The PDK used here is ASAP7 with modified .lib files: the timing, capacitance and power values were changed, while the .lef, .gds and wire RC files are unchanged. All results below are for the modified .lib, and differ from what the original PDK gives.

<file path="src/rtl/hazard_unit.sv">
// hazard_unit
//   Hazard and forwarding controller for the 5-stage MIPS pipeline. It sits
//   beside ID and decides what enters the ID->EX register each cycle. It keeps
//   shadow copies of the EX and MEM destination state, so the downstream
//   pipeline registers do not need to feed anything back to it.
//
//   Optional feature macro: HAZARD_PERF_CNT_EN adds the lu_stall_count and
//   mem_wait_count performance counters.
//
// Ports
//   clock              rising-edge clock
//   reset_0            synchronous, active-low reset
//   rs_id, rt_id       ID source registers; use_rs_id/use_rt_id mark real reads
//   rw_id              ID destination; wreg_id = writes regfile, rmem_id = load
//   branch_taken_id    ID resolved a taken branch/jump this cycle
//   mem_busy           data memory not ready
//   fwd_a, fwd_b       operand select: 00 regfile, 01 EX ALU, 10 MEM ALU, 11 MEM load
//   stall_pc/ifid      hold PC and IF/ID
//   bubble_idex        load zero control into ID->EX
//   flush_ifid         load a nop into IF/ID
//   hold_pipe          freeze every pipeline register
//   mem_timeout        sticky: memory wait reached MEM_TIMEOUT cycles
//   lu_stall_count     (HAZARD_PERF_CNT_EN) cycles spent in load-use stall
//   mem_wait_count     (HAZARD_PERF_CNT_EN) cycles with hold_pipe high
//
// state   | meaning
// --------+--------------------------------------------------------------
// ST_RUN  | memory ready, pipeline advancing normally
// ST_WAIT | memory busy was seen; counting consecutive wait cycles
module hazard_unit #(
    parameter int MEM_TIMEOUT = 16
) (
    input  logic        clock,
    input  logic        reset_0,
    input  logic [4:0]  rs_id,
    input  logic [4:0]  rt_id,
    input  logic        use_rs_id,
    input  logic        use_rt_id,
    input  logic [4:0]  rw_id,
    input  logic        wreg_id,
    input  logic        rmem_id,
    input  logic        branch_taken_id,
    input  logic        mem_busy,
    output logic [1:0]  fwd_a,
    output logic [1:0]  fwd_b,
    output logic        stall_pc,
    output logic        stall_ifid,
    output logic        bubble_idex,
    output logic        flush_ifid,
    output logic        hold_pipe,
    output logic        mem_timeout
`ifdef HAZARD_PERF_CNT_EN
    ,
    output logic [31:0] lu_stall_count,
    output logic [31:0] mem_wait_count
`endif
);

    localparam int CW = $clog2(MEM_TIMEOUT + 1);
    localparam logic [CW-1:0] TMO = CW'(MEM_TIMEOUT);

    typedef enum logic {ST_RUN, ST_WAIT} state_t;

    state_t        state_q, state_d;
    logic [CW-1:0] cnt_q, cnt_d;
    logic          tmo_q, tmo_d;

    logic [4:0] ex_rw_q, ex_rw_d, mem_rw_q, mem_rw_d;
    logic       ex_wreg_q, ex_wreg_d, mem_wreg_q, mem_wreg_d;
    logic       ex_rmem_q, ex_rmem_d, mem_rmem_q, mem_rmem_d;

    logic ex_ma, ex_mb, mem_ma, mem_mb;
    logic lu, hold, bubble;

    // Register 0 is hardwired, so a write to it never creates a dependency.
    function automatic logic match(input logic [4:0] rw, input logic wreg,
                                   input logic [4:0] src, input logic use_src);
        return wreg && (rw != 5'd0) && (rw == src) && use_src;
    endfunction

    // EX wins over MEM; an EX load cannot forward (that case is the load-use
    // stall), so it falls through to whatever MEM holds.
    function automatic logic [1:0] fwd_sel(input logic ex_m, input logic ex_ld,
                                           input logic mem_m, input logic mem_ld);
        if (ex_m && !ex_ld)
            return 2'b01;
        else if (mem_m)
            return mem_ld ? 2'b11 : 2'b10;
        else
            return 2'b00;
    endfunction

    assign ex_ma  = match(ex_rw_q,  ex_wreg_q,  rs_id, use_rs_id);
    assign ex_mb  = match(ex_rw_q,  ex_wreg_q,  rt_id, use_rt_id);
    assign mem_ma = match(mem_rw_q, mem_wreg_q, rs_id, use_rs_id);
    assign mem_mb = match(mem_rw_q, mem_wreg_q, rt_id, use_rt_id);

    always_comb begin
        fwd_a       = 2'b00;
        fwd_b       = 2'b00;
        lu          = 1'b0;
        hold        = 1'b0;
        bubble      = 1'b0;
        stall_pc    = 1'b0;
        stall_ifid  = 1'b0;
        flush_ifid  = 1'b0;
        if (reset_0) begin
            fwd_a      = fwd_sel(ex_ma, ex_rmem_q, mem_ma, mem_rmem_q);
            fwd_b      = fwd_sel(ex_mb, ex_rmem_q, mem_mb, mem_rmem_q);
            lu         = (ex_ma || ex_mb) && ex_rmem_q;
            hold       = mem_busy;
            // A memory hold freezes everything, so it suppresses the bubble;
            // the load-use check simply repeats once the hold releases.
            bubble     = lu && !hold;
            stall_pc   = lu || hold;
            stall_ifid = lu || hold;
            // A branch resolved during a load-use stall used stale operands.
            flush_ifid = branch_taken_id && !lu && !hold;
        end
    end

    assign bubble_idex = bubble;
    assign hold_pipe   = hold;
    assign mem_timeout = tmo_q && reset_0;

    always_comb begin
        ex_rw_d    = ex_rw_q;
        ex_wreg_d  = ex_wreg_q;
        ex_rmem_d  = ex_rmem_q;
        mem_rw_d   = mem_rw_q;
        mem_wreg_d = mem_wreg_q;
        mem_rmem_d = mem_rmem_q;
        if (!hold) begin
            mem_rw_d   = ex_rw_q;
            mem_wreg_d = ex_wreg_q;
            mem_rmem_d = ex_rmem_q;
            ex_rw_d    = bubble ? 5'd0 : rw_id;
            ex_wreg_d  = bubble ? 1'b0 : wreg_id;
            ex_rmem_d  = bubble ? 1'b0 : rmem_id;
        end
    end

    always_comb begin
        state_d = state_q;
        cnt_d   = cnt_q;
        tmo_d   = tmo_q;
        case (state_q)
            ST_RUN: begin
                cnt_d = '0;
                if (mem_busy)
                    state_d = ST_WAIT;
            end
            ST_WAIT: begin
                if (mem_busy) begin
                    if (cnt_q != TMO)
                        cnt_d = cnt_q + CW'(1);
                end else begin
                    state_d = ST_RUN;
                    cnt_d   = '0;
                end
            end
            default: begin
                state_d = ST_RUN;
                cnt_d   = '0;
            end
        endcase
        if (cnt_d == TMO)
            tmo_d = 1'b1;
    end

    always_ff @(posedge clock) begin
        if (!reset_0) begin
            state_q    <= ST_RUN;
            cnt_q      <= '0;
            tmo_q      <= 1'b0;
            ex_rw_q    <= 5'd0;
            ex_wreg_q  <= 1'b0;
            ex_rmem_q  <= 1'b0;
            mem_rw_q   <= 5'd0;
            mem_wreg_q <= 1'b0;
            mem_rmem_q <= 1'b0;
        end else begin
            state_q    <= state_d;
            cnt_q      <= cnt_d;
            tmo_q      <= tmo_d;
            ex_rw_q    <= ex_rw_d;
            ex_wreg_q  <= ex_wreg_d;
            ex_rmem_q  <= ex_rmem_d;
            mem_rw_q   <= mem_rw_d;
            mem_wreg_q <= mem_wreg_d;
            mem_rmem_q <= mem_rmem_d;
        end
    end

`ifdef HAZARD_PERF_CNT_EN
    logic [31:0] lu_cnt_q, lu_cnt_d, wait_cnt_q, wait_cnt_d;

    assign lu_cnt_d   = lu_cnt_q   + 32'(bubble);
    assign wait_cnt_d = wait_cnt_q + 32'(hold);

    always_ff @(posedge clock) begin
        if (!reset_0) begin
            lu_cnt_q   <= 32'd0;
            wait_cnt_q <= 32'd0;
        end else begin
            lu_cnt_q   <= lu_cnt_d;
            wait_cnt_q <= wait_cnt_d;
        end
    end

    assign lu_stall_count = lu_cnt_q;
    assign mem_wait_count = wait_cnt_q;
`endif

endmodule

</file>
<file path="config.mk">
export PLATFORM = asap7
export DESIGN_NAME = hazard_unit
export DESIGN_NICKNAME = d
export VERILOG_FILES = /design/src/rtl/hazard_unit.sv
export SDC_FILE = /design/constraint.sdc
export NUM_CORES = 1
export LEC_CHECK = 0
export BUFFER_PORTS_ARGS = -buffer_cell BUFx2_ASAP7_75t_R
export CAP_MARGIN = 20
export CORE_MARGIN = 2.5
export CORE_UTILIZATION = 45
export CORNER = WC
export DETAILED_ROUTE_END_ITERATION = 6
export PLACE_DENSITY = 0.7
export SLEW_MARGIN = 20
export SYNTH_ARGS = -nofsm -noshare
export SYNTH_HDL_FRONTEND = slang
export SYNTH_SLANG_ARGS = --single-unit
export WC_NLDM_LIB_FILES = /design/modified/asap7sc7p5t_AO_RVT_SS_nldm_211120.lib /design/modified/asap7sc7p5t_INVBUF_RVT_SS_nldm_220122.lib /design/modified/asap7sc7p5t_OA_RVT_SS_nldm_211120.lib /design/modified/asap7sc7p5t_SIMPLE_RVT_SS_nldm_211120.lib /design/modified/asap7sc7p5t_SEQ_RVT_SS_nldm_220123.lib
</file>
<file path="constraint.sdc">
# times in ps, capacitances in fF
create_clock -name clock -period 965 [get_ports clock]
set_clock_uncertainty 10 [all_clocks]
set_input_delay 96.5 -clock clock [delete_from_list [all_inputs] [get_ports clock]]
set_output_delay 96.5 -clock clock [all_outputs]
set_load 1 [all_outputs]
</file>
<file path="asap7_excerpts/config.mk">
# From asap7/config.mk (excerpt)
# A value set with ?= is a default, which the design's own settings replace.
export DONT_USE_CELLS          = *x1p*_ASAP7* *xp*_ASAP7*
export DONT_USE_CELLS          += SDF* ICG*
export IO_PLACER_H             ?= M4
export IO_PLACER_V             ?= M5
export PLACE_DENSITY ?= 0.60
export MIN_ROUTING_LAYER       ?= M2
export MIN_CLK_ROUTING_LAYER   ?= M4
export MAX_ROUTING_LAYER       ?= M7
</file>
<file path="asap7_excerpts/tech.lef">
# From asap7/lef/asap7_tech_1x_201209.lef (excerpt)
LAYER M2
  TYPE ROUTING ;
  DIRECTION HORIZONTAL ;
  WIDTH 0.018 ;
  PITCH 0.045 0.036 ;
END M2
LAYER M3
  TYPE ROUTING ;
  DIRECTION VERTICAL ;
  PITCH 0.036 ;
  WIDTH 0.018 ;
END M3
LAYER M4
  TYPE ROUTING ;
  DIRECTION HORIZONTAL ;
  PITCH 0.048 ;
  WIDTH 0.024 ;
END M4
LAYER M5
  TYPE ROUTING ;
  DIRECTION VERTICAL ;
  PITCH 0.048 ;
  WIDTH 0.024 ;
END M5
LAYER M6
  TYPE ROUTING ;
  DIRECTION HORIZONTAL ;
  PITCH 0.064 ;
  WIDTH 0.032 ;
END M6
LAYER M7
  TYPE ROUTING ;
  DIRECTION VERTICAL ;
  PITCH 0.064 ;
  WIDTH 0.032 ;
  TYPE ROUTING ;
  DIRECTION VERTICAL ;
END M7
# From asap7/lef/asap7sc7p5t_28_R_1x_220121a.lef (excerpt)
SITE asap7sc7p5t
  CLASS CORE ;
  SIZE 0.054 BY 0.270 ;
END asap7sc7p5t
</file>
<file path="asap7_excerpts/setRC.tcl">
# From asap7/setRC.tcl (excerpt)
# Resistance in kohm and capacitance in fF, per um of wire. Final timing uses extracted values instead.
set_layer_rc -layer M2 -resistance 4.62311E-02 -capacitance 1.84542E-01
set_layer_rc -layer M3 -resistance 3.63251E-02 -capacitance 1.53955E-01
set_layer_rc -layer M4 -resistance 2.03083E-02 -capacitance 1.89434E-01
set_layer_rc -layer M5 -resistance 1.93005E-02 -capacitance 1.71593E-01
set_layer_rc -layer M6 -resistance 1.18619E-02 -capacitance 1.76146E-01
set_layer_rc -layer M7 -resistance 1.25311E-02 -capacitance 1.47030E-01
set_wire_rc -signal -resistance 3.23151E-02 -capacitance 1.73323E-01
set_wire_rc -clock -resistance 5.13971E-02 -capacitance 1.44549E-01
</file>
<file path="asap7_excerpts/modified/cells.lib">
/* modified .lib: these are not the original PDK's values */
/* An excerpt, not the whole library; the values are the modified ones that the flow read. It holds,
   for a selection of cell families, the type with the most total area after synthesis (run 1). Some
   cells of the worst setup path after synthesis (run 1) are included. Delay tables are given for
   some arcs of that path, cut to the rows and columns near its slews and loads. Where several
   tables fit an arc's edges, the slowest sets its delay; tables that set no delay on this path are
   left out. The other tables are samples, cut to their first index points. All files have the units
   and conditions of the first. Everything else is left out. */
/* /design/modified/asap7sc7p5t_AO_RVT_SS_nldm_211120.lib (modified) */
library (asap7sc7p5t_AO_RVT_SS_nldm_211120) {
  delay_model : table_lookup;
  capacitive_load_unit (1,ff);
  leakage_power_unit : "1pW";
  time_unit : "1ps";
  voltage_unit : "1V";
  input_threshold_pct_fall : 50;
  input_threshold_pct_rise : 50;
  nom_voltage : 0.63;
  output_threshold_pct_fall : 50;
  output_threshold_pct_rise : 50;
  slew_lower_threshold_pct_fall : 10;
  slew_lower_threshold_pct_rise : 10;
  slew_upper_threshold_pct_fall : 90;
  slew_upper_threshold_pct_rise : 90;
  lu_table_template (delay_template_7x7_x1) {
    variable_1 : input_net_transition;
    variable_2 : total_output_net_capacitance;
  }
  power_lut_template (power_template_7x7_x1) {
    variable_1 : input_transition_time;
    variable_2 : total_output_net_capacitance;
  }
  cell (AO221x1_ASAP7_75t_R) {
    area : 0.1458;
    pin (Y) {
      direction : output;
      function : "(A1 * A2) + (B1 * B2) + (C)";
      timing () {
        related_pin : "C";
        timing_sense : positive_unate;
        timing_type : combinational;
        when : "(A1 * !A2 * B1 * !B2)";
        cell_fall (delay_template_7x7_x1) {
          index_1 ("10, 20, 40");
          index_2 ("0.72, 1.44, 2.88");
          values ( \
            "42.9994, 48.2175, 56.7335", \
            "45.0709, 50.2871, 58.8175", \
            "49.2527, 54.4602, 62.9847" \
          );
        }
      }
    }
    pin (A1) {
      direction : input;
      capacitance : 0.511471;
    }
    pin (A2) {
      direction : input;
      capacitance : 0.473462;
    }
    pin (B1) {
      direction : input;
      capacitance : 0.565878;
    }
    pin (B2) {
      direction : input;
      capacitance : 0.527741;
    }
    pin (C) {
      direction : input;
      capacitance : 0.524037;
    }
  }
  cell (AO22x1_ASAP7_75t_R) {
    area : 0.13122;
    pin (Y) {
      direction : output;
      function : "(A1 * A2) + (B1 * B2)";
      timing () {
        related_pin : "B1";
        timing_sense : positive_unate;
        timing_type : combinational;
        when : "(!A1 * A2 * B2)";
        cell_fall (delay_template_7x7_x1) {
          index_1 ("5, 10");
          index_2 ("0.72, 1.44, 2.88");
          values ( \
            "35.0947, 39.8671, 47.8219", \
            "36.2895, 41.0396, 49.0036" \
          );
        }
      }
    }
    pin (A1) {
      direction : input;
      capacitance : 0.406476;
    }
    pin (A2) {
      direction : input;
      capacitance : 0.445394;
    }
    pin (B1) {
      direction : input;
      capacitance : 0.432678;
    }
    pin (B2) {
      direction : input;
      capacitance : 0.462596;
    }
  }
  cell (AO32x1_ASAP7_75t_R) {
    area : 0.11664;
    leakage_power () {
      value : 1602.66;
    }
    pin (Y) {
      direction : output;
      function : "(A1 * A2 * A3) + (B1 * B2)";
      internal_power () {
        related_pin : "B2";
        when : "(!A1 * !A2 * !A3 * B1)";
        rise_power (power_template_7x7_x1) {
          index_1 ("5, 10, 20");
          index_2 ("0.72, 1.44");
          values ( \
            "0.118803, 0.122468", \
            "0.116778, 0.120596", \
            "0.114025, 0.117432" \
          );
        }
      }
    }
    pin (A1) {
      direction : input;
      capacitance : 0.546364;
    }
    pin (A2) {
      direction : input;
      capacitance : 0.447939;
    }
    pin (A3) {
      direction : input;
      capacitance : 0.50445;
    }
    pin (B1) {
      direction : input;
      capacitance : 0.486009;
    }
    pin (B2) {
      direction : input;
      capacitance : 0.43652;
    }
  }
  cell (AO32x2_ASAP7_75t_R) {
    area : 0.13122;
    pin (Y) {
      direction : output;
      function : "(A1 * A2 * A3) + (B1 * B2)";
      timing () {
        related_pin : "B1";
        timing_sense : positive_unate;
        timing_type : combinational;
        when : "(A1 * A2 * !A3 * B2)";
        cell_rise (delay_template_7x7_x1) {
          index_1 ("20, 40");
          index_2 ("1.44, 2.88, 5.76");
          values ( \
            "42.3676, 48.86, 59.5324", \
            "48.897, 55.3643, 66.0213" \
          );
        }
      }
    }
    pin (A1) {
      direction : input;
      capacitance : 0.553651;
    }
    pin (A2) {
      direction : input;
      capacitance : 0.448467;
    }
    pin (A3) {
      direction : input;
      capacitance : 0.503738;
    }
    pin (B1) {
      direction : input;
      capacitance : 0.487856;
    }
    pin (B2) {
      direction : input;
      capacitance : 0.436773;
    }
  }
}
/* /design/modified/asap7sc7p5t_INVBUF_RVT_SS_nldm_220122.lib (modified) */
library (asap7sc7p5t_INVBUF_RVT_SS_nldm_211120) {
  lu_table_template (delay_template_7x7_x1) {
    variable_1 : input_net_transition;
    variable_2 : total_output_net_capacitance;
  }
  cell (BUFx2_ASAP7_75t_R) {
    area : 0.0729;
    leakage_power () {
      value : 3111.74;
    }
    pin (Y) {
      direction : output;
      function : "A";
      timing () {
        related_pin : "A";
        timing_sense : positive_unate;
        timing_type : combinational;
        cell_rise (delay_template_7x7_x1) {
          index_1 ("5, 10");
          index_2 ("1.44, 2.88");
          values ( \
            "18.0613, 21.9816", \
            "19.4651, 23.4029" \
          );
        }
      }
    }
    pin (A) {
      direction : input;
      capacitance : 0.66858;
    }
  }
  cell (INVx1_ASAP7_75t_R) {
    area : 0.04374;
    leakage_power () {
      value : 1159.74;
    }
    pin (Y) {
      direction : output;
      function : "!A";
      timing () {
        related_pin : "A";
        timing_sense : negative_unate;
        timing_type : combinational;
        cell_rise (delay_template_7x7_x1) {
          index_1 ("5, 10, 20");
          index_2 ("0.72, 1.44");
          values ( \
            "11.5258, 16.963", \
            "13.5784, 19.0531", \
            "17.6436, 23.2334" \
          );
        }
      }
    }
    pin (A) {
      direction : input;
      capacitance : 0.671369;
    }
  }
}
/* /design/modified/asap7sc7p5t_OA_RVT_SS_nldm_211120.lib (modified) */
library (asap7sc7p5t_OA_RVT_SS_nldm_211120) {
  lu_table_template (delay_template_7x7_x1) {
    variable_1 : input_net_transition;
    variable_2 : total_output_net_capacitance;
  }
  cell (OA211x2_ASAP7_75t_R) {
    area : 0.11664;
    leakage_power () {
      value : 2110.04;
    }
    pin (Y) {
      direction : output;
      function : "(A1 * B * C) + (A2 * B * C)";
      timing () {
        related_pin : "A1";
        timing_sense : positive_unate;
        timing_type : combinational;
        cell_rise (delay_template_7x7_x1) {
          index_1 ("5, 10");
          index_2 ("1.44, 2.88, 5.76");
          values ( \
            "35.1855, 41.2533, 51.4103", \
            "36.4759, 42.5288, 52.6981" \
          );
        }
      }
    }
    pin (A1) {
      direction : input;
      capacitance : 0.457043;
    }
    pin (A2) {
      direction : input;
      capacitance : 0.486217;
    }
    pin (B) {
      direction : input;
      capacitance : 0.368591;
    }
    pin (C) {
      direction : input;
      capacitance : 0.378908;
    }
  }
}
/* /design/modified/asap7sc7p5t_SIMPLE_RVT_SS_nldm_211120.lib (modified) */
library (asap7sc7p5t_SIMPLE_RVT_SS_nldm_211120) {
  lu_table_template (delay_template_7x7_x1) {
    variable_1 : input_net_transition;
    variable_2 : total_output_net_capacitance;
  }
  power_lut_template (power_template_7x7_x1) {
    variable_1 : input_transition_time;
    variable_2 : total_output_net_capacitance;
  }
  cell (AND3x1_ASAP7_75t_R) {
    area : 0.08748;
    leakage_power () {
      value : 2397.4;
    }
    pin (Y) {
      direction : output;
      function : "(A * B * C)";
      timing () {
        related_pin : "A";
        timing_sense : positive_unate;
        timing_type : combinational;
        cell_rise (delay_template_7x7_x1) {
          index_1 ("5, 10, 20");
          index_2 ("0.72, 1.44, 2.88");
          values ( \
            "25.8904, 30.6002, 38.7711", \
            "26.8677, 31.5498, 39.744", \
            "29.1078, 33.8037, 41.9922" \
          );
        }
      }
    }
    pin (A) {
      direction : input;
      capacitance : 0.592561;
    }
    pin (B) {
      direction : input;
      capacitance : 0.552024;
    }
    pin (C) {
      direction : input;
      capacitance : 0.55117;
    }
  }
  cell (NAND2x1_ASAP7_75t_R) {
    area : 0.08748;
    leakage_power () {
      value : 1162.69;
    }
    pin (Y) {
      direction : output;
      function : "(!A) + (!B)";
      timing () {
        related_pin : "A";
        timing_sense : negative_unate;
        timing_type : combinational;
        cell_rise (delay_template_7x7_x1) {
          index_1 ("5, 10");
          index_2 ("0.72, 1.44");
          values ( \
            "9.51061, 12.5263", \
            "10.5553, 13.5968" \
          );
        }
      }
    }
    pin (A) {
      direction : input;
      capacitance : 1.24861;
    }
    pin (B) {
      direction : input;
      capacitance : 1.248;
    }
  }
  cell (NOR2x1_ASAP7_75t_R) {
    area : 0.08748;
    leakage_power () {
      value : 1582.46;
    }
    pin (Y) {
      direction : output;
      function : "(!A * !B)";
      timing () {
        related_pin : "B";
        timing_sense : negative_unate;
        timing_type : combinational;
        cell_rise (delay_template_7x7_x1) {
          index_1 ("20, 40, 80");
          index_2 ("0.72, 1.44, 2.88");
          values ( \
            "14.2019, 18.2725, 26.3341", \
            "17.6242, 23.1012, 31.7859", \
            "21.858, 29.0616, 40.8173" \
          );
        }
      }
    }
    pin (A) {
      direction : input;
      capacitance : 1.33509;
    }
    pin (B) {
      direction : input;
      capacitance : 1.35703;
    }
  }
  cell (OR4x1_ASAP7_75t_R) {
    area : 0.10206;
    leakage_power () {
      value : 1528.77;
    }
    pin (Y) {
      direction : output;
      function : "(A) + (B) + (C) + (D)";
      timing () {
        related_pin : "D";
        timing_sense : positive_unate;
        timing_type : combinational;
        cell_fall (delay_template_7x7_x1) {
          index_1 ("10, 20, 40");
          index_2 ("0.72, 1.44");
          values ( \
            "61.3847, 68.073", \
            "63.2873, 69.9843", \
            "66.6653, 73.3701" \
          );
        }
      }
    }
    pin (A) {
      direction : input;
      capacitance : 0.698025;
    }
    pin (B) {
      direction : input;
      capacitance : 0.642449;
    }
    pin (C) {
      direction : input;
      capacitance : 0.637375;
    }
    pin (D) {
      direction : input;
      capacitance : 0.661432;
    }
  }
  cell (XOR2x2_ASAP7_75t_R) {
    area : 0.16038;
    leakage_power () {
      value : 3456.11;
    }
    pin (Y) {
      direction : output;
      function : "(A * !B) + (!A * B)";
      timing () {
        related_pin : "A";
        timing_sense : positive_unate;
        timing_type : combinational;
        when : "!B";
        cell_rise (delay_template_7x7_x1) {
          index_1 ("5, 10, 20");
          index_2 ("1.44, 2.88");
          values ( \
            "30.4528, 36.0815", \
            "31.7956, 37.4123", \
            "34.1087, 39.7252" \
          );
        }
      }
      internal_power () {
        related_pin : "B";
        when : "!A";
        rise_power (power_template_7x7_x1) {
          index_1 ("5, 10");
          index_2 ("1.44, 2.88");
          values ( \
            "0.198802, 0.204883", \
            "0.197582, 0.203417" \
          );
        }
      }
    }
    pin (A) {
      direction : input;
      capacitance : 0.915035;
    }
    pin (B) {
      direction : input;
      capacitance : 0.973248;
    }
  }
}
/* /design/modified/asap7sc7p5t_SEQ_RVT_SS_nldm_220123.lib (modified) */
library (asap7sc7p5t_SEQ_RVT_SS_nldm_220123) {
  lu_table_template (delay_template_7x7) {
    variable_1 : input_net_transition;
    variable_2 : total_output_net_capacitance;
  }
  power_lut_template (passive_power_template_7x1) {
    variable_1 : input_transition_time;
  }
  cell (DFFHQNx1_ASAP7_75t_R) {
    area : 0.2916;
    leakage_power () {
      value : 5163.11;
    }
    pin (QN) {
      direction : output;
      function : "IQN";
      timing () {
        related_pin : "CLK";
        timing_sense : non_unate;
        timing_type : rising_edge;
        cell_rise (delay_template_7x7) {
          index_1 ("5, 10, 20");
          index_2 ("0.72, 1.44, 2.88");
          values ( \
            "57.8705, 64.2891, 74.7993", \
            "59.3884, 65.8027, 76.3178", \
            "62.4798, 68.8899, 79.4011" \
          );
        }
      }
    }
    pin (CLK) {
      direction : input;
      capacitance : 0.437705;
      internal_power () {
        when : "(!D * !QN)";
        fall_power (passive_power_template_7x1) {
          index_1 ("5, 10, 20");
          values ( \
            "0.622797, 0.619895, 0.614241" \
          );
        }
      }
    }
    pin (D) {
      direction : input;
      capacitance : 0.514231;
    }
    ff (IQN,IQNN) {
      clocked_on : "CLK";
      next_state : "!D";
    }
  }
}
</file>
The following results are with the modified .lib, not the original.
# Yosys cells after proc, flatten, opt, wreduce, memory -nomap -nowiden
# Cells that the tools add are included.
# classes
n_addsub	1
eq_ne	6
mux	18
bitwise	1
n_reduce_logical	24
# op_table
cell	count
5-bit == test	4
1-bit logical AND	17
5-bit two-way mux	3
2-bit two-way mux	6
5-bit case mux with 2 select lines	1
5-bit nonzero test	2
1-bit two-way mux	8
5-bit by 1-bit adder with 5-bit output, second input constant	1
5-bit == test, second input constant	1
5-bit != test, second input constant	1
1-bit zero test	3
1-bit logical OR	2
1-bit NOT	1
# word_totals
ff_bits	21
input_bits	23
out_inout_bits	10

# Depth between registers and ports, before layout
# Gate-level depths: netlist (run 1).
# logic_depth
ltp_word	10
depth_mapped	6
mapped_depth_nobuf	5

# Worst setup path after synthesis (run 1)
# Ideal clock, no wire load.
# synth_timing
kind	in2out
startpoint	in rt_id[4]
endpoint	out fwd_b[0]
t_arrival_ps	301.1
slack_ps	557.4
cell_stages	5
path_buffers	0
cell_sequence	AO22x1 AO221x1 OR4x1 NOR2x1 AO32x2
# synth_via
elab_chain_len	6
elab_cells_between_ends	10
# synth_rtl
element	line_no	source
from (decl)	36	input logic [4:0] rt_id,
5-bit == test	78	return wreg && (rw != 5'd0) && (rw == src) && use_src;
1-bit logical AND (2 in series)	78	
2-bit two-way mux or 1-bit logical AND (tied branches)	87, 85	
2-bit two-way mux (*)	85	if (ex_m && !ex_ld)
2-bit two-way mux (*)	107	if (reset_0) begin
to (decl)	45	output logic [1:0] fwd_b,
# Mark *: on every way between the ends. The rest lies on a longest branch, timed or not.

# Worst setup path after layout (run 1)
# layout_timing
startpoint	reg mem_rw_q[1]
endpoint	out fwd_b[0]
# layout_via
elab_chain_len	7
elab_cells_between_ends	8
# layout_rtl
element	line_no	source
from (decl)	68	logic [4:0] ex_rw_q, ex_rw_d, mem_rw_q, mem_rw_d;
from (signal assigned)	189	mem_rw_q <= mem_rw_d;
5-bit nonzero test	78	
1-bit logical AND	78	
1-bit logical AND (*) (2 in series)	78	
2-bit two-way mux (*)	87	else if (mem_m)
2-bit two-way mux (*)	85	
2-bit two-way mux (*)	107	
# Marked as above.

# Use of the excerpt's cells after synthesis (run 1)
# synth_cells_by_type
cell	count	area_um2
DFFHQNx1	21	6.124
XOR2x2	11	1.764
AO32x1	8	0.933
OA211x2	8	0.933
BUFx2	12	0.875
NAND2x1	9	0.787
INVx1	17	0.744
AND3x1	7	0.612
NOR2x1	3	0.262
OR4x1	2	0.204
AO221x1	1	0.146
AO22x1	1	0.131
AO32x2	1	0.131
other types (17)	34	4.243
total	135	17.890

# Worst setup path after synthesis (run 1), arc by arc
# Ideal clock, no wire load.
# synth_path_start
kind	in2out
input_arrival_ps	96.5
# synth_arcs
cell	arc	edges	input_transition_ps	load_cap_fF	arc_delay_ps
AO22x1	B1 -> Y	fall -> fall	0.0	0.52	32.6
AO221x1	C -> Y	fall -> fall	15.5	0.66	43.7
OR4x1	D -> Y	fall -> fall	18.1	1.35	68.8
NOR2x1	B -> Y	fall -> rise	30.9	1.02	18.1
AO32x2	B1 -> Y	rise -> rise	23.0	1.00	41.4
# synth_capture
t_arrival_ps	301.1
t_required_ps	858.5
slack_ps	557.4

The following results are with the modified .lib, not the original.
==> metrics.md, run 1 <==
| Metric | Value |
|---|---|
| Status | finished clean |
| Rel. slew slack | 0.709 |
| Die area | 128 um^2 |
| Final ANT Viol Nets | 0 |
| GR Util All Layers | 0.0363 |
| Post-route setup TNS | 0 ps |
| Reg clk slew, reported paths | 45 ps |
| Number of global-route vias before repair | 1,246 |
| Core Area | 37.2 um^2 |
| Yosys Warn Count | 1 |
| H-tree levels | 1 |
| # nets final | 183 |
| Crit path required time | 859 ps |
| First-pass GRT wire length | 589 um |
| Hold Fails Final Rpt | 0 |
| Final weighted congestion in routability-driven placement | 0.501 |
| Post-synthesis cell type count | 30 |
| Width of the die | 11.3 um |
| Syn Area/Cell | 0.133 um^2 |
| Drc violations | 0 |
| Seq/Total Area, Yosys | 0.342 |
| Worst slew pin tran | 93.2 ps |
| Critical path class | reg -> out |
| Clock Sinks | 21 |
| Largest net degree at the start of global routing | 18 |
| HP Class | in -> reg |
| Most common cell after layout, fill and taps aside | BUFx2 |
| Startpoint types | flip-flop |
| Root Buffer | BUFx2 |
| CTS tree | done |
| Area grow syn2layout | 16.9% |
| Final Power | 0.0512 mW |
| Drt pass-1 iters | 4 |
| Max frequency | 1.98 GHz |
| Leakage power | 328 nW |
| DPL Wire Length | 325 um |
| Final setup violation count | 0 |
| Worst-path fanout max | 5 |
| Clock buffer depth | 2 |
| Initial detailed-routing violation count | 42 |
| Fill count | 203 |
| Fraction of layout cells with a size suffix above 1 | 0.459 |
| Insertion delay to the later sink of the worst-skew pair | 54 ps |
| GRT overflow | 0 |
| Vias after detailed routing | 1,306 |
| Cells after synthesis | 135 |
| Hold_buf cts | 0 |
| Number of max-cap violations | 0 |
| VDD IR-drop max | 0.000674 V |
| Ant. Diodes | 0 |
| Io pins | 33 |
| Most frequent cells in the layout | 35 x BUFx2, 21 x DFFHQNx1, 17 x INVx1 |
| Area share of the largest cell type after synthesis | 0.342 |
| Worst setup EP type | output port |
| DR vias/cell | 6.43 |
| DIE HEIGHT | 11.3 um |
| Initial Util | 0.481 |
| Most area-hungry cell type in the Yosys netlist | DFFHQNx1 |
| Max-slew violations | 0 |
| RSZ-0062 raised after global routing | false |
| Tmin final | 506 ps |
| Site Rows | 22 |
| Crit path DAT | 399 ps |
| Cts bufs inserted | 3 |
| Pwr dens | 2450 nW/um^2 |
| Buffers added on ports | 32 |
| Post-synth net total | 158 |
| WL final | 384 um |
| Post-synthesis sequential element count | 21 |
| Resize count post-CTS | 0 |
| Period utilization | 0.524 |
| Setup Fix Bufs, Post-CTS | 0 |
| WL/cell | 1.89 um |
| Most area-consuming cells after synthesis | DFFHQNx1 34%, XOR2x2 9.9%, AO32x1 5.2%, OA211x2 5.2%, BUFx2 4.9% |
| Post-Syn Area | 17.9 um^2 |
==> layout make-up <==
cell class              instances  area (um^2)  area share
clock buffers                   3        0.219      0.0105
clock inverters                 1       0.0729     0.00348
inverters                      17        0.744      0.0355
multi-input cells              85         10.1       0.485
flip-flops and latches         21         6.12       0.293
well taps                      44         1.28      0.0613
repair buffers                 32         2.33       0.111
==> metrics by stage <==
stage                     std cells   util  hold WS, ps  setup slack, ps  cell area (um^2)
after floorplan                 135      -         70.1              557              17.9
after global placement          199  0.554         72.2              481              20.6
after detailed placement        199  0.554         72.8              479              20.6
after CTS                       203  0.562         57.0              458              20.9
after global routing            203  0.562         53.8              448              20.9
final                           203  0.562         58.0              459              20.9
==> cell usage after synthesis <==
cell	number
OR2x2	2
OR4x1	2
OA211x2	8
OA222x2	1
AO21x2	2
AND4x1	3
AO32x2	1
BUFx2	12
OAI22x1	1
XNOR2x1	1
AO22x1	1
AND5x1	2
OA21x2	4
INVx1	17
AND3x1	7
AND5x2	2
DFFHQNx1	21
NAND2x1	9
XOR2x1	2
AOI21x1	1
OR3x1	2
NAND3x1	2
AOI22x1	1
XOR2x2	11
AO21x1	1
OAI21x1	1
AO32x1	8
NOR2x1	3
AND2x2	6
AO221x1	1
==> power by group <==
| part | switching [mW] | internal (mW) | total (mW) |
|---|---|---|---|
| clock network | 0.00648 | 0.00365 | 0.0101 |
| logic | 0.00372 | 0.00656 | 0.0105 |
| registers | 0.00134 | 0.0291 | 0.0306 |
| total | 0.0115 | 0.0393 | 0.0512 |
==> kinds of logic (layout without fill, tap and decap cells) <==
family	Yosys count	after routing	share of synthesized area
simple gates	40	40	0.234
compound gates	31	31	0.205
xor+xnor	14	14	0.128
flops	21	21	0.342
buf+inv	29	53	0.0905
==> registers in the layout, indices dropped and copies added (netlist names) <==
signal / count
tmo_q: 1
ex_rw_q: 5
mem_rmem_q: 1
mem_wreg_q: 1
cnt_q: 5
state_q: 1
ex_rmem_q: 1
ex_wreg_q: 1
mem_rw_q: 5
==> metal layers <==
layer | vias up | global-route usage | routed length (um)
M1 | 516 | - | -
M2 | 683 | 0.0715 | 131
M3 | 88 | 0.0650 | 166
M4 | 19 | 0.0262 | 58
M5 | 0 | 0.0166 | 28
M6 | 0 | 0 | 0
M7 | - | 0 | 0
==> worst max-delay path, stage by stage (launching register included) <==
cell,delay (ps)
DFFHQNx1,99
AO22x1,49
AO221x1,45
OR4x1,70
NOR2x1,20
AO32x2,41
BUFx2,21
==> worst paths after layout <==
kind,startpoint,endpoint,slack (ps),depth (start not counted)
setup reg to reg,ex_rw_q[1],ex_rw_q[3],625,5
setup / recovery,mem_rw_q[1],fwd_b[0],459,6
hold / removal,rw_id[0],ex_rw_q[0],58,2
hold reg to reg,cnt_q[3],cnt_q[3],72,2
No activity file was read; power rests on OpenSTA's default activity.
==> run 2: changes to the inputs <==
--- a/config.mk
+++ b/config.mk
@@ -11,7 +11,7 @@
 export CORE_UTILIZATION = 45
 export CORNER = WC
 export DETAILED_ROUTE_END_ITERATION = 6
-export PLACE_DENSITY = 0.7
+export PLACE_DENSITY = 0.72
 export SLEW_MARGIN = 20
 export SYNTH_ARGS = -nofsm -noshare
 export SYNTH_HDL_FRONTEND = slang
==> constraint.sdc (replaced) <==
# times in ps, capacitances in fF
create_clock -name clock -period 420 [get_ports clock]
set_clock_uncertainty 10 [all_clocks]
set_input_delay 42 -clock clock [delete_from_list [all_inputs] [get_ports clock]]
set_output_delay 42 -clock clock [all_outputs]
set_load 1 [all_outputs]
The following results are with the modified .lib, not the original.
==> run 2 against run 1 <==
Against the previous run: register-to-register slack lost 550 ps; setup slack lost 460 ps; clock-buffer cell count grew 1; die area is the same; cell area grew 3.8%; sequential cell count is the same; power grew 130%; routed wire length grew 1.0%; clock power grew 130%; via count grew 2.2%.
==> metrics.md, run 2 (synthesis gave the netlist of run 1 again) <==
| Metric | Value |
|---|---|
| Status | finished clean |
| DPL Wire Length | 330 um (+1.4%) |
| Worst setup EP type | output port |
| Startpoint types | flip-flop |
| Leakage power | 354 nW (+8.1%) |
| Initial detailed-routing violation count | 61 (+45%) |
| Core Area | 37.2 um^2 (unchanged) |
| Width of the die | 11.3 um (unchanged) |
| Final ANT Viol Nets | 0 (unchanged) |
| Hold Fails Final Rpt | 0 (unchanged) |
| DR vias/cell | 6.27 (-2.6%) |
| Fin cells | 213 (+4.9%) |
| Worst r2r path cells | 6 (+1) |
| # nets final | 193 (+5.5%) |
| Cell Count Post-Placement | 202 (+1.5%) |
| Site Rows | 22 (unchanged) |
| Most frequent cells in the layout | 41 x BUFx2, 21 x DFFHQNx1, 17 x INVx1 |
| WHS | 7.29 ps (-50.7 ps) |
| Io pins | 33 (unchanged) |
| Crit path required time | 368 ps (-491 ps) |
| GR Util All Layers | 0.0361 (-0.000158) |
| Cell area after placement | 20.8 um^2 (+1.1%) |
| Insertion delay to the later sink of the worst-skew pair | 51 ps (-3 ps) |
| Tmin final | 420 ps |
| Buffers added on ports | 32 (unchanged) |
| Reg2reg end | ex_rw_q[4] |
| Top Registers | cnt_q x5, ex_rw_q x5, mem_rw_q x5 |
| CTS tree | done |
| CP Launch Point | mem_rw_q[1] |
| First-pass GRT wire length | 589 um (unchanged) |
| Clock buffer depth | 2 (unchanged) |
| Drt pass-1 iters | 4 (unchanged) |
| CP max stage cell | DFFHQNx1 |
| Number of max-cap violations | 0 (unchanged) |
| Ant. Diodes | 0 (unchanged) |
| Drc violations | 0 (unchanged) |
| Worst stage delay on the critical path | 83 ps (-16 ps) |
| WL final | 388 um (+1.0%) |
| Reg clk slew, reported paths | 40 ps (-5 ps) |
| Final setup violation count | 0 (unchanged) |
| Final Power | 0.119 mW (+130%) |
| Final core occ | 0.584 (+0.0216) |
| Most common cell after layout, fill and taps aside | BUFx2 |
| VDD IR-drop max | 0.00169 V (+150%) |
| Rel. slew slack | 0.702 (-0.00688) |
| Critical-path cell list | AO22x1 > AO221x1 > OR4x1 > NOR2x1 > AO32x2 > BUFx3 |
| Cts bufs inserted | 3 (unchanged) |
| HP Class | in -> reg |
| Reg2reg setup slack | 76 ps (-550 ps) |
| Max frequency | 2.38 GHz |
| Period utilization | 1.00 |
| Final weighted congestion in routability-driven placement | 0.506 (+1.1%) |
| Clock Sinks | 21 (unchanged) |
| Max-slew violations | 0 (unchanged) |
| Hold_buf cts | 0 (unchanged) |
| Worst slew pin tran | 95.4 ps (+2.20 ps) |
| Critical path class | reg -> out |
| GRT overflow | 0 (unchanged) |
| CP endpoint | fwd_b[0] |
| Die area | 128 um^2 (unchanged) |
| Initial Util | 0.481 (unchanged) |
| RSZ-0062 raised after global routing | true |
| Reg-to-Reg Start | ex_rw_q[1] |
| Fin area | 21.7 um^2 (+3.8%) |
| Largest net degree at the start of global routing | 18 (unchanged) |
| Pwr dens | 5460 nW/um^2 (+120%) |
| H-tree levels | 1 (unchanged) |
| Root Buffer | BUFx2 |
| DIE HEIGHT | 11.3 um (unchanged) |
| Fraction of layout cells with a size suffix above 1 | 0.491 (+0.0320) |
| Worst-path fanout max | 4 (-1) |
| Area grow syn2layout | 21.4% |
| Vias after detailed routing | 1,335 (+2.2%) |
| Crit path DAT | 368 ps (-31 ps) |
| Number of global-route vias before repair | 1,228 (-1.4%) |
| Fill count | 181 (-11%) |
| WL/cell | 1.82 um (-3.7%) |
## run 2: metal layers
metal / up-vias / wire, um / track usage
M5: 0 / 23 / 0.0153
M3: 85 / 164 / 0.0645
M1: 538 / - / -
M2: 696 / 147 / 0.0743
M6: 0 / 0 / 0
M4: 16 / 53 / 0.0239
M7: - / 0 / 0
## run 2: power by group
part | internal, mW | total (mW) | switching, mW | leakage, nW
logic | 0.0164 | 0.0265 | 0.00984 | 255
clock network | 0.00941 | 0.0228 | 0.0134 | 6.22
registers | 0.0670 | 0.0693 | 0.00216 | 92.9
## run 2: how the worst min path moves through the flow
stage / from / end / cells after the start
2_1_floorplan: rmem_id / ex_rmem_q / 1
5_1_grt: rw_id[0] / ex_rw_q[0] / 2
6_report: rmem_id / ex_rmem_q / 2
3_3_place_gp: rw_id[0] / ex_rw_q[0] / 2
3_5_place_dp: wreg_id / ex_wreg_q / 2
4_1_cts: rmem_id / ex_rmem_q / 2
## run 2: metrics by stage
| stage | worst slack [ps] | TNS [ps] |
|---|---|---|
| after global placement | 45.2 | 0 |
| after floorplan | 69.9 | 0 |
| after global routing | -9.98 | -10.5 |
| after CTS | 0.0810 | 0 |
| final | 0.107 | 0 |
| after detailed placement | 42.9 | 0 |
## run 2: area by class of cell
| type | instances | area, um^2 | share of cell area |
|---|---|---|---|
| well taps | 44 | 1.28 | 0.0591 |
| flip-flops and latches | 21 | 6.12 | 0.282 |
| multi-input cells | 85 | 10.1 | 0.467 |
| inverters | 17 | 0.744 | 0.0342 |
| repair buffers | 42 | 3.13 | 0.144 |
| clock buffers | 4 | 0.292 | 0.0134 |
## run 2: critical path, delay by kind of cell, from the launching register on
family	cells	cell delay [ps]
AO/OA/AOI/OAI	3	130
flip-flops	1	83
AND/OR/NAND/NOR	2	86
buffers and inverters	1	20
## run 2: repair_timing
item                       4_1_cts  5_1_grt
setup buffers                    7        0
setup endpoints to repair        5        5
pin swaps                        3        6
resized for setup                0        5
==> run 3: changes to the inputs <==
--- a/config.mk
+++ b/config.mk
@@ -11,6 +11,7 @@
 export CORE_UTILIZATION = 45
 export CORNER = WC
 export DETAILED_ROUTE_END_ITERATION = 6
+export GPL_TIMING_DRIVEN = 0
 export PLACE_DENSITY = 0.72
 export SLEW_MARGIN = 20
 export SYNTH_ARGS = -nofsm -noshare
The following results are with the modified .lib, not the original.
==> run 3 against run 2 <==
Against the previous run: clock power about the same; setup slack got worse by 3.8 ps; register-to-register slack got worse by 21 ps; the run now ends with setup timing unresolved.
==> metrics.md, run 3 (synthesis gave the netlist of run 1 again) <==
| Metric | Value |
|---|---|
| Final ANT Viol Nets | 0 (unchanged) |
| Fill count | 189 (+4.4%) |
| Leakage power | 380 nW (+7.4%) |
| Insertion delay to the later sink of the worst-skew pair | 51 ps (about the same) |
| WL/cell | 1.76 um (-3.4%) |
| Number of global-route vias before repair | 1,305 (+6.3%) |
| Clock Sinks | 21 (unchanged) |
| Worst slew pin tran | 71.1 ps (-24.3 ps) |
| Largest net degree at the start of global routing | 12 (-6) |
| Reg2reg end | ex_rw_q[3] |
| H-tree levels | 1 (unchanged) |
| Fin cells | 225 (+5.6%) |
| Clock share of power | 0.190 (-0.002) |
| Hold_buf cts | 0 (unchanged) |
| Rel. slew slack | 0.778 (+0.0758) |
| Ant. Diodes | 0 (unchanged) |
| Hold Crit Start | rw_id[1] |
| Final setup violation count | 1 (+1) |
| Max-slew violations | 0 (unchanged) |
| Io pins | 33 (unchanged) |
| Site Rows | 22 (unchanged) |
| Logic pwr share | 0.234 (+0.011) |
| Initial detailed-routing violation count | 30 (-51%) |
| RSZ-0062 raised after global routing | true |
| Cell Count Post-Placement | 210 (+4.0%) |
| Internal cell power | 0.0941 mW (+1.4%) |
| DIE HEIGHT | 11.3 um (unchanged) |
| GRT overflow | 0 (unchanged) |
| Buffers added on ports | 31 (-3.1%) |
| Period utilization | 1.01 (+0.00901) |
| Cts bufs inserted | 3 (unchanged) |
| Crit path required time | 368 ps (about the same) |
| VDD IR-drop max | 0.00202 V (+19%) |
| Reg2reg setup slack | 54 ps (-21 ps) |
| Number of max-cap violations | 0 (unchanged) |
| Startpoint types | flip-flop |
| Status | finished, violations left |
| Critical path class | reg -> out |
| Final worst slack | -3.68 ps (-3.78 ps) |
| Pre-CTS setup slack | 35.3 ps (-7.53 ps) |
| Max frequency | 2.36 GHz (-0.89%) |
| Worst-path fanout max | 4 (unchanged) |
| Reg-to-Reg Start | ex_rw_q[1] |
| Most common cell after layout, fill and taps aside | BUFx2 |
| Reg clk slew, reported paths | 41 ps (+2 ps) |
| Die area | 128 um^2 (unchanged) |
| Area grow syn2layout | 26.2% |
| Core Area | 37.2 um^2 (unchanged) |
| Final weighted congestion in routability-driven placement | 0.504 (-0.38%) |
| DPL Wire Length | 329 um (-0.21%) |
| WHS | 6.28 ps (-1.01 ps) |
| CTS tree | done |
| DR vias/cell | 6.07 (-3.1%) |
| Pwr dens | 5330 nW/um^2 (-2.3%) |
| Drc violations | 0 (unchanged) |
| Root Buffer | BUFx2 |
| Worst r2r path cells | 7 (+1) |
| Sequential share of power | 0.576 (-0.008) |
| Tmin final | 424 ps (+3.78 ps) |
| Hold Fails Final Rpt | 0 (unchanged) |
| Width of the die | 11.3 um (unchanged) |
| # nets final | 205 (+6.2%) |
| WL final | 396 um (+2.1%) |
| Hold path depth | 2 (unchanged) |
| Most frequent cells in the layout | 54 x BUFx2, 21 x DFFHQNx1, 17 x INVx1 |
| First-pass GRT wire length | 621 um (+5.4%) |
| Drt pass-1 iters | 3 (-1) |
| Vias after detailed routing | 1,366 (+2.3%) |
| Initial Util | 0.481 (unchanged) |
| GR Util All Layers | 0.0376 (+0.00149) |
| Clock buffer depth | 2 (unchanged) |
| Switching share of power | 0.215 (+0.000953) |
| Worst Hold Path EP | ex_rw_q[1] |
| Top Registers | cnt_q x5, ex_rw_q x5, mem_rw_q x5 |
| HP Class | in -> reg |
| Sw power | 0.0259 mW (+2.0%) |
| Fraction of layout cells with a size suffix above 1 | 0.525 (+0.0337) |
| Crit path DAT | 372 ps (+4 ps) |
| Worst setup EP type | output port |
| Violated checks | setup timing |
## run 3: cell count changes in the layout (fill, tap and decap cells not counted)
cell   delta
BUFx2    +13
BUFx3     -1
## run 3: worst max path at each step
| stage | startpoint | endpoint | slack, ps | cells past startpoint |
|---|---|---|---|---|
| 2_1_floorplan | mem_rw_q[1] | fwd_b[0] | 70 | 5 |
| 3_3_place_gp | mem_rw_q[3] | fwd_b[0] | 34 | 6 |
| 3_5_place_dp | mem_rw_q[1] | fwd_b[0] | 35 | 6 |
| 4_1_cts | mem_rw_q[1] | fwd_b[0] | -6 | 6 |
| 5_1_grt | mem_rw_q[1] | fwd_b[0] | -15 | 6 |
| 6_report | mem_rw_q[1] | fwd_b[0] | -4 | 6 |
## run 3: final cells by class
type,count,area [um^2],share of cell area
plain buffers,10,0.729,0.0323
multi-input cells,85,10.1,0.449
repair buffers,44,3.27,0.145
flip-flops and latches,21,6.12,0.271
well taps,44,1.28,0.0568
clock buffers,4,0.292,0.0129
inverters,17,0.744,0.0329
## run 3: routing by layer
metal / global-route usage / wire (um)
M2: 0.0793 / 156
M3: 0.0691 / 172
M4: 0.0262 / 52
M5: 0.00978 / 15
M6: 0 / 0
M7: 0 / 0
## run 3: stage by stage
| step | setup TNS, ps | util | power (mW) | instance area (um^2) |
|---|---|---|---|---|
| global route | -35.8 | 0.607 | 0.123 | 22.6 |
| CTS | -6.48 | 0.607 | 0.121 | 22.6 |
| detailed placement | 0 | 0.576 | 0.0981 | 21.4 |
| finish | -3.68 | 0.607 | 0.120 | 22.6 |
| floorplan | 0 | - | 0.0916 | 17.9 |
| global placement | 0 | 0.576 | 0.0979 | 21.4 |
## run 3: power by group through the flow
| stage | Sequential, mW | Combinational, mW | Clock (mW) |
|---|---|---|---|
| final | 0.0693 | 0.0282 | 0.0228 |
| after global routing | 0.0694 | 0.0293 | 0.0246 |
| after CTS | 0.0693 | 0.0280 | 0.0233 |
| after detailed placement | 0.0727 | 0.0254 | 0 |
| after global placement | 0.0727 | 0.0252 | 0 |
| after floorplan | 0.0722 | 0.0194 | 0 |
## run 3: critical path: stages (launching register included)
cell,delay [ps]
DFFHQNx1,85
AND5x1,35
OR3x1,53
OR4x1,66
NOR2x1,21
AO32x2,40
BUFx3,20
## run 3: what timing repair did
action,CTS,global route
endpoints found under the setup margin,7,6
pin swaps,10,7
setup buffers,13,1
gates resized for setup,1,1
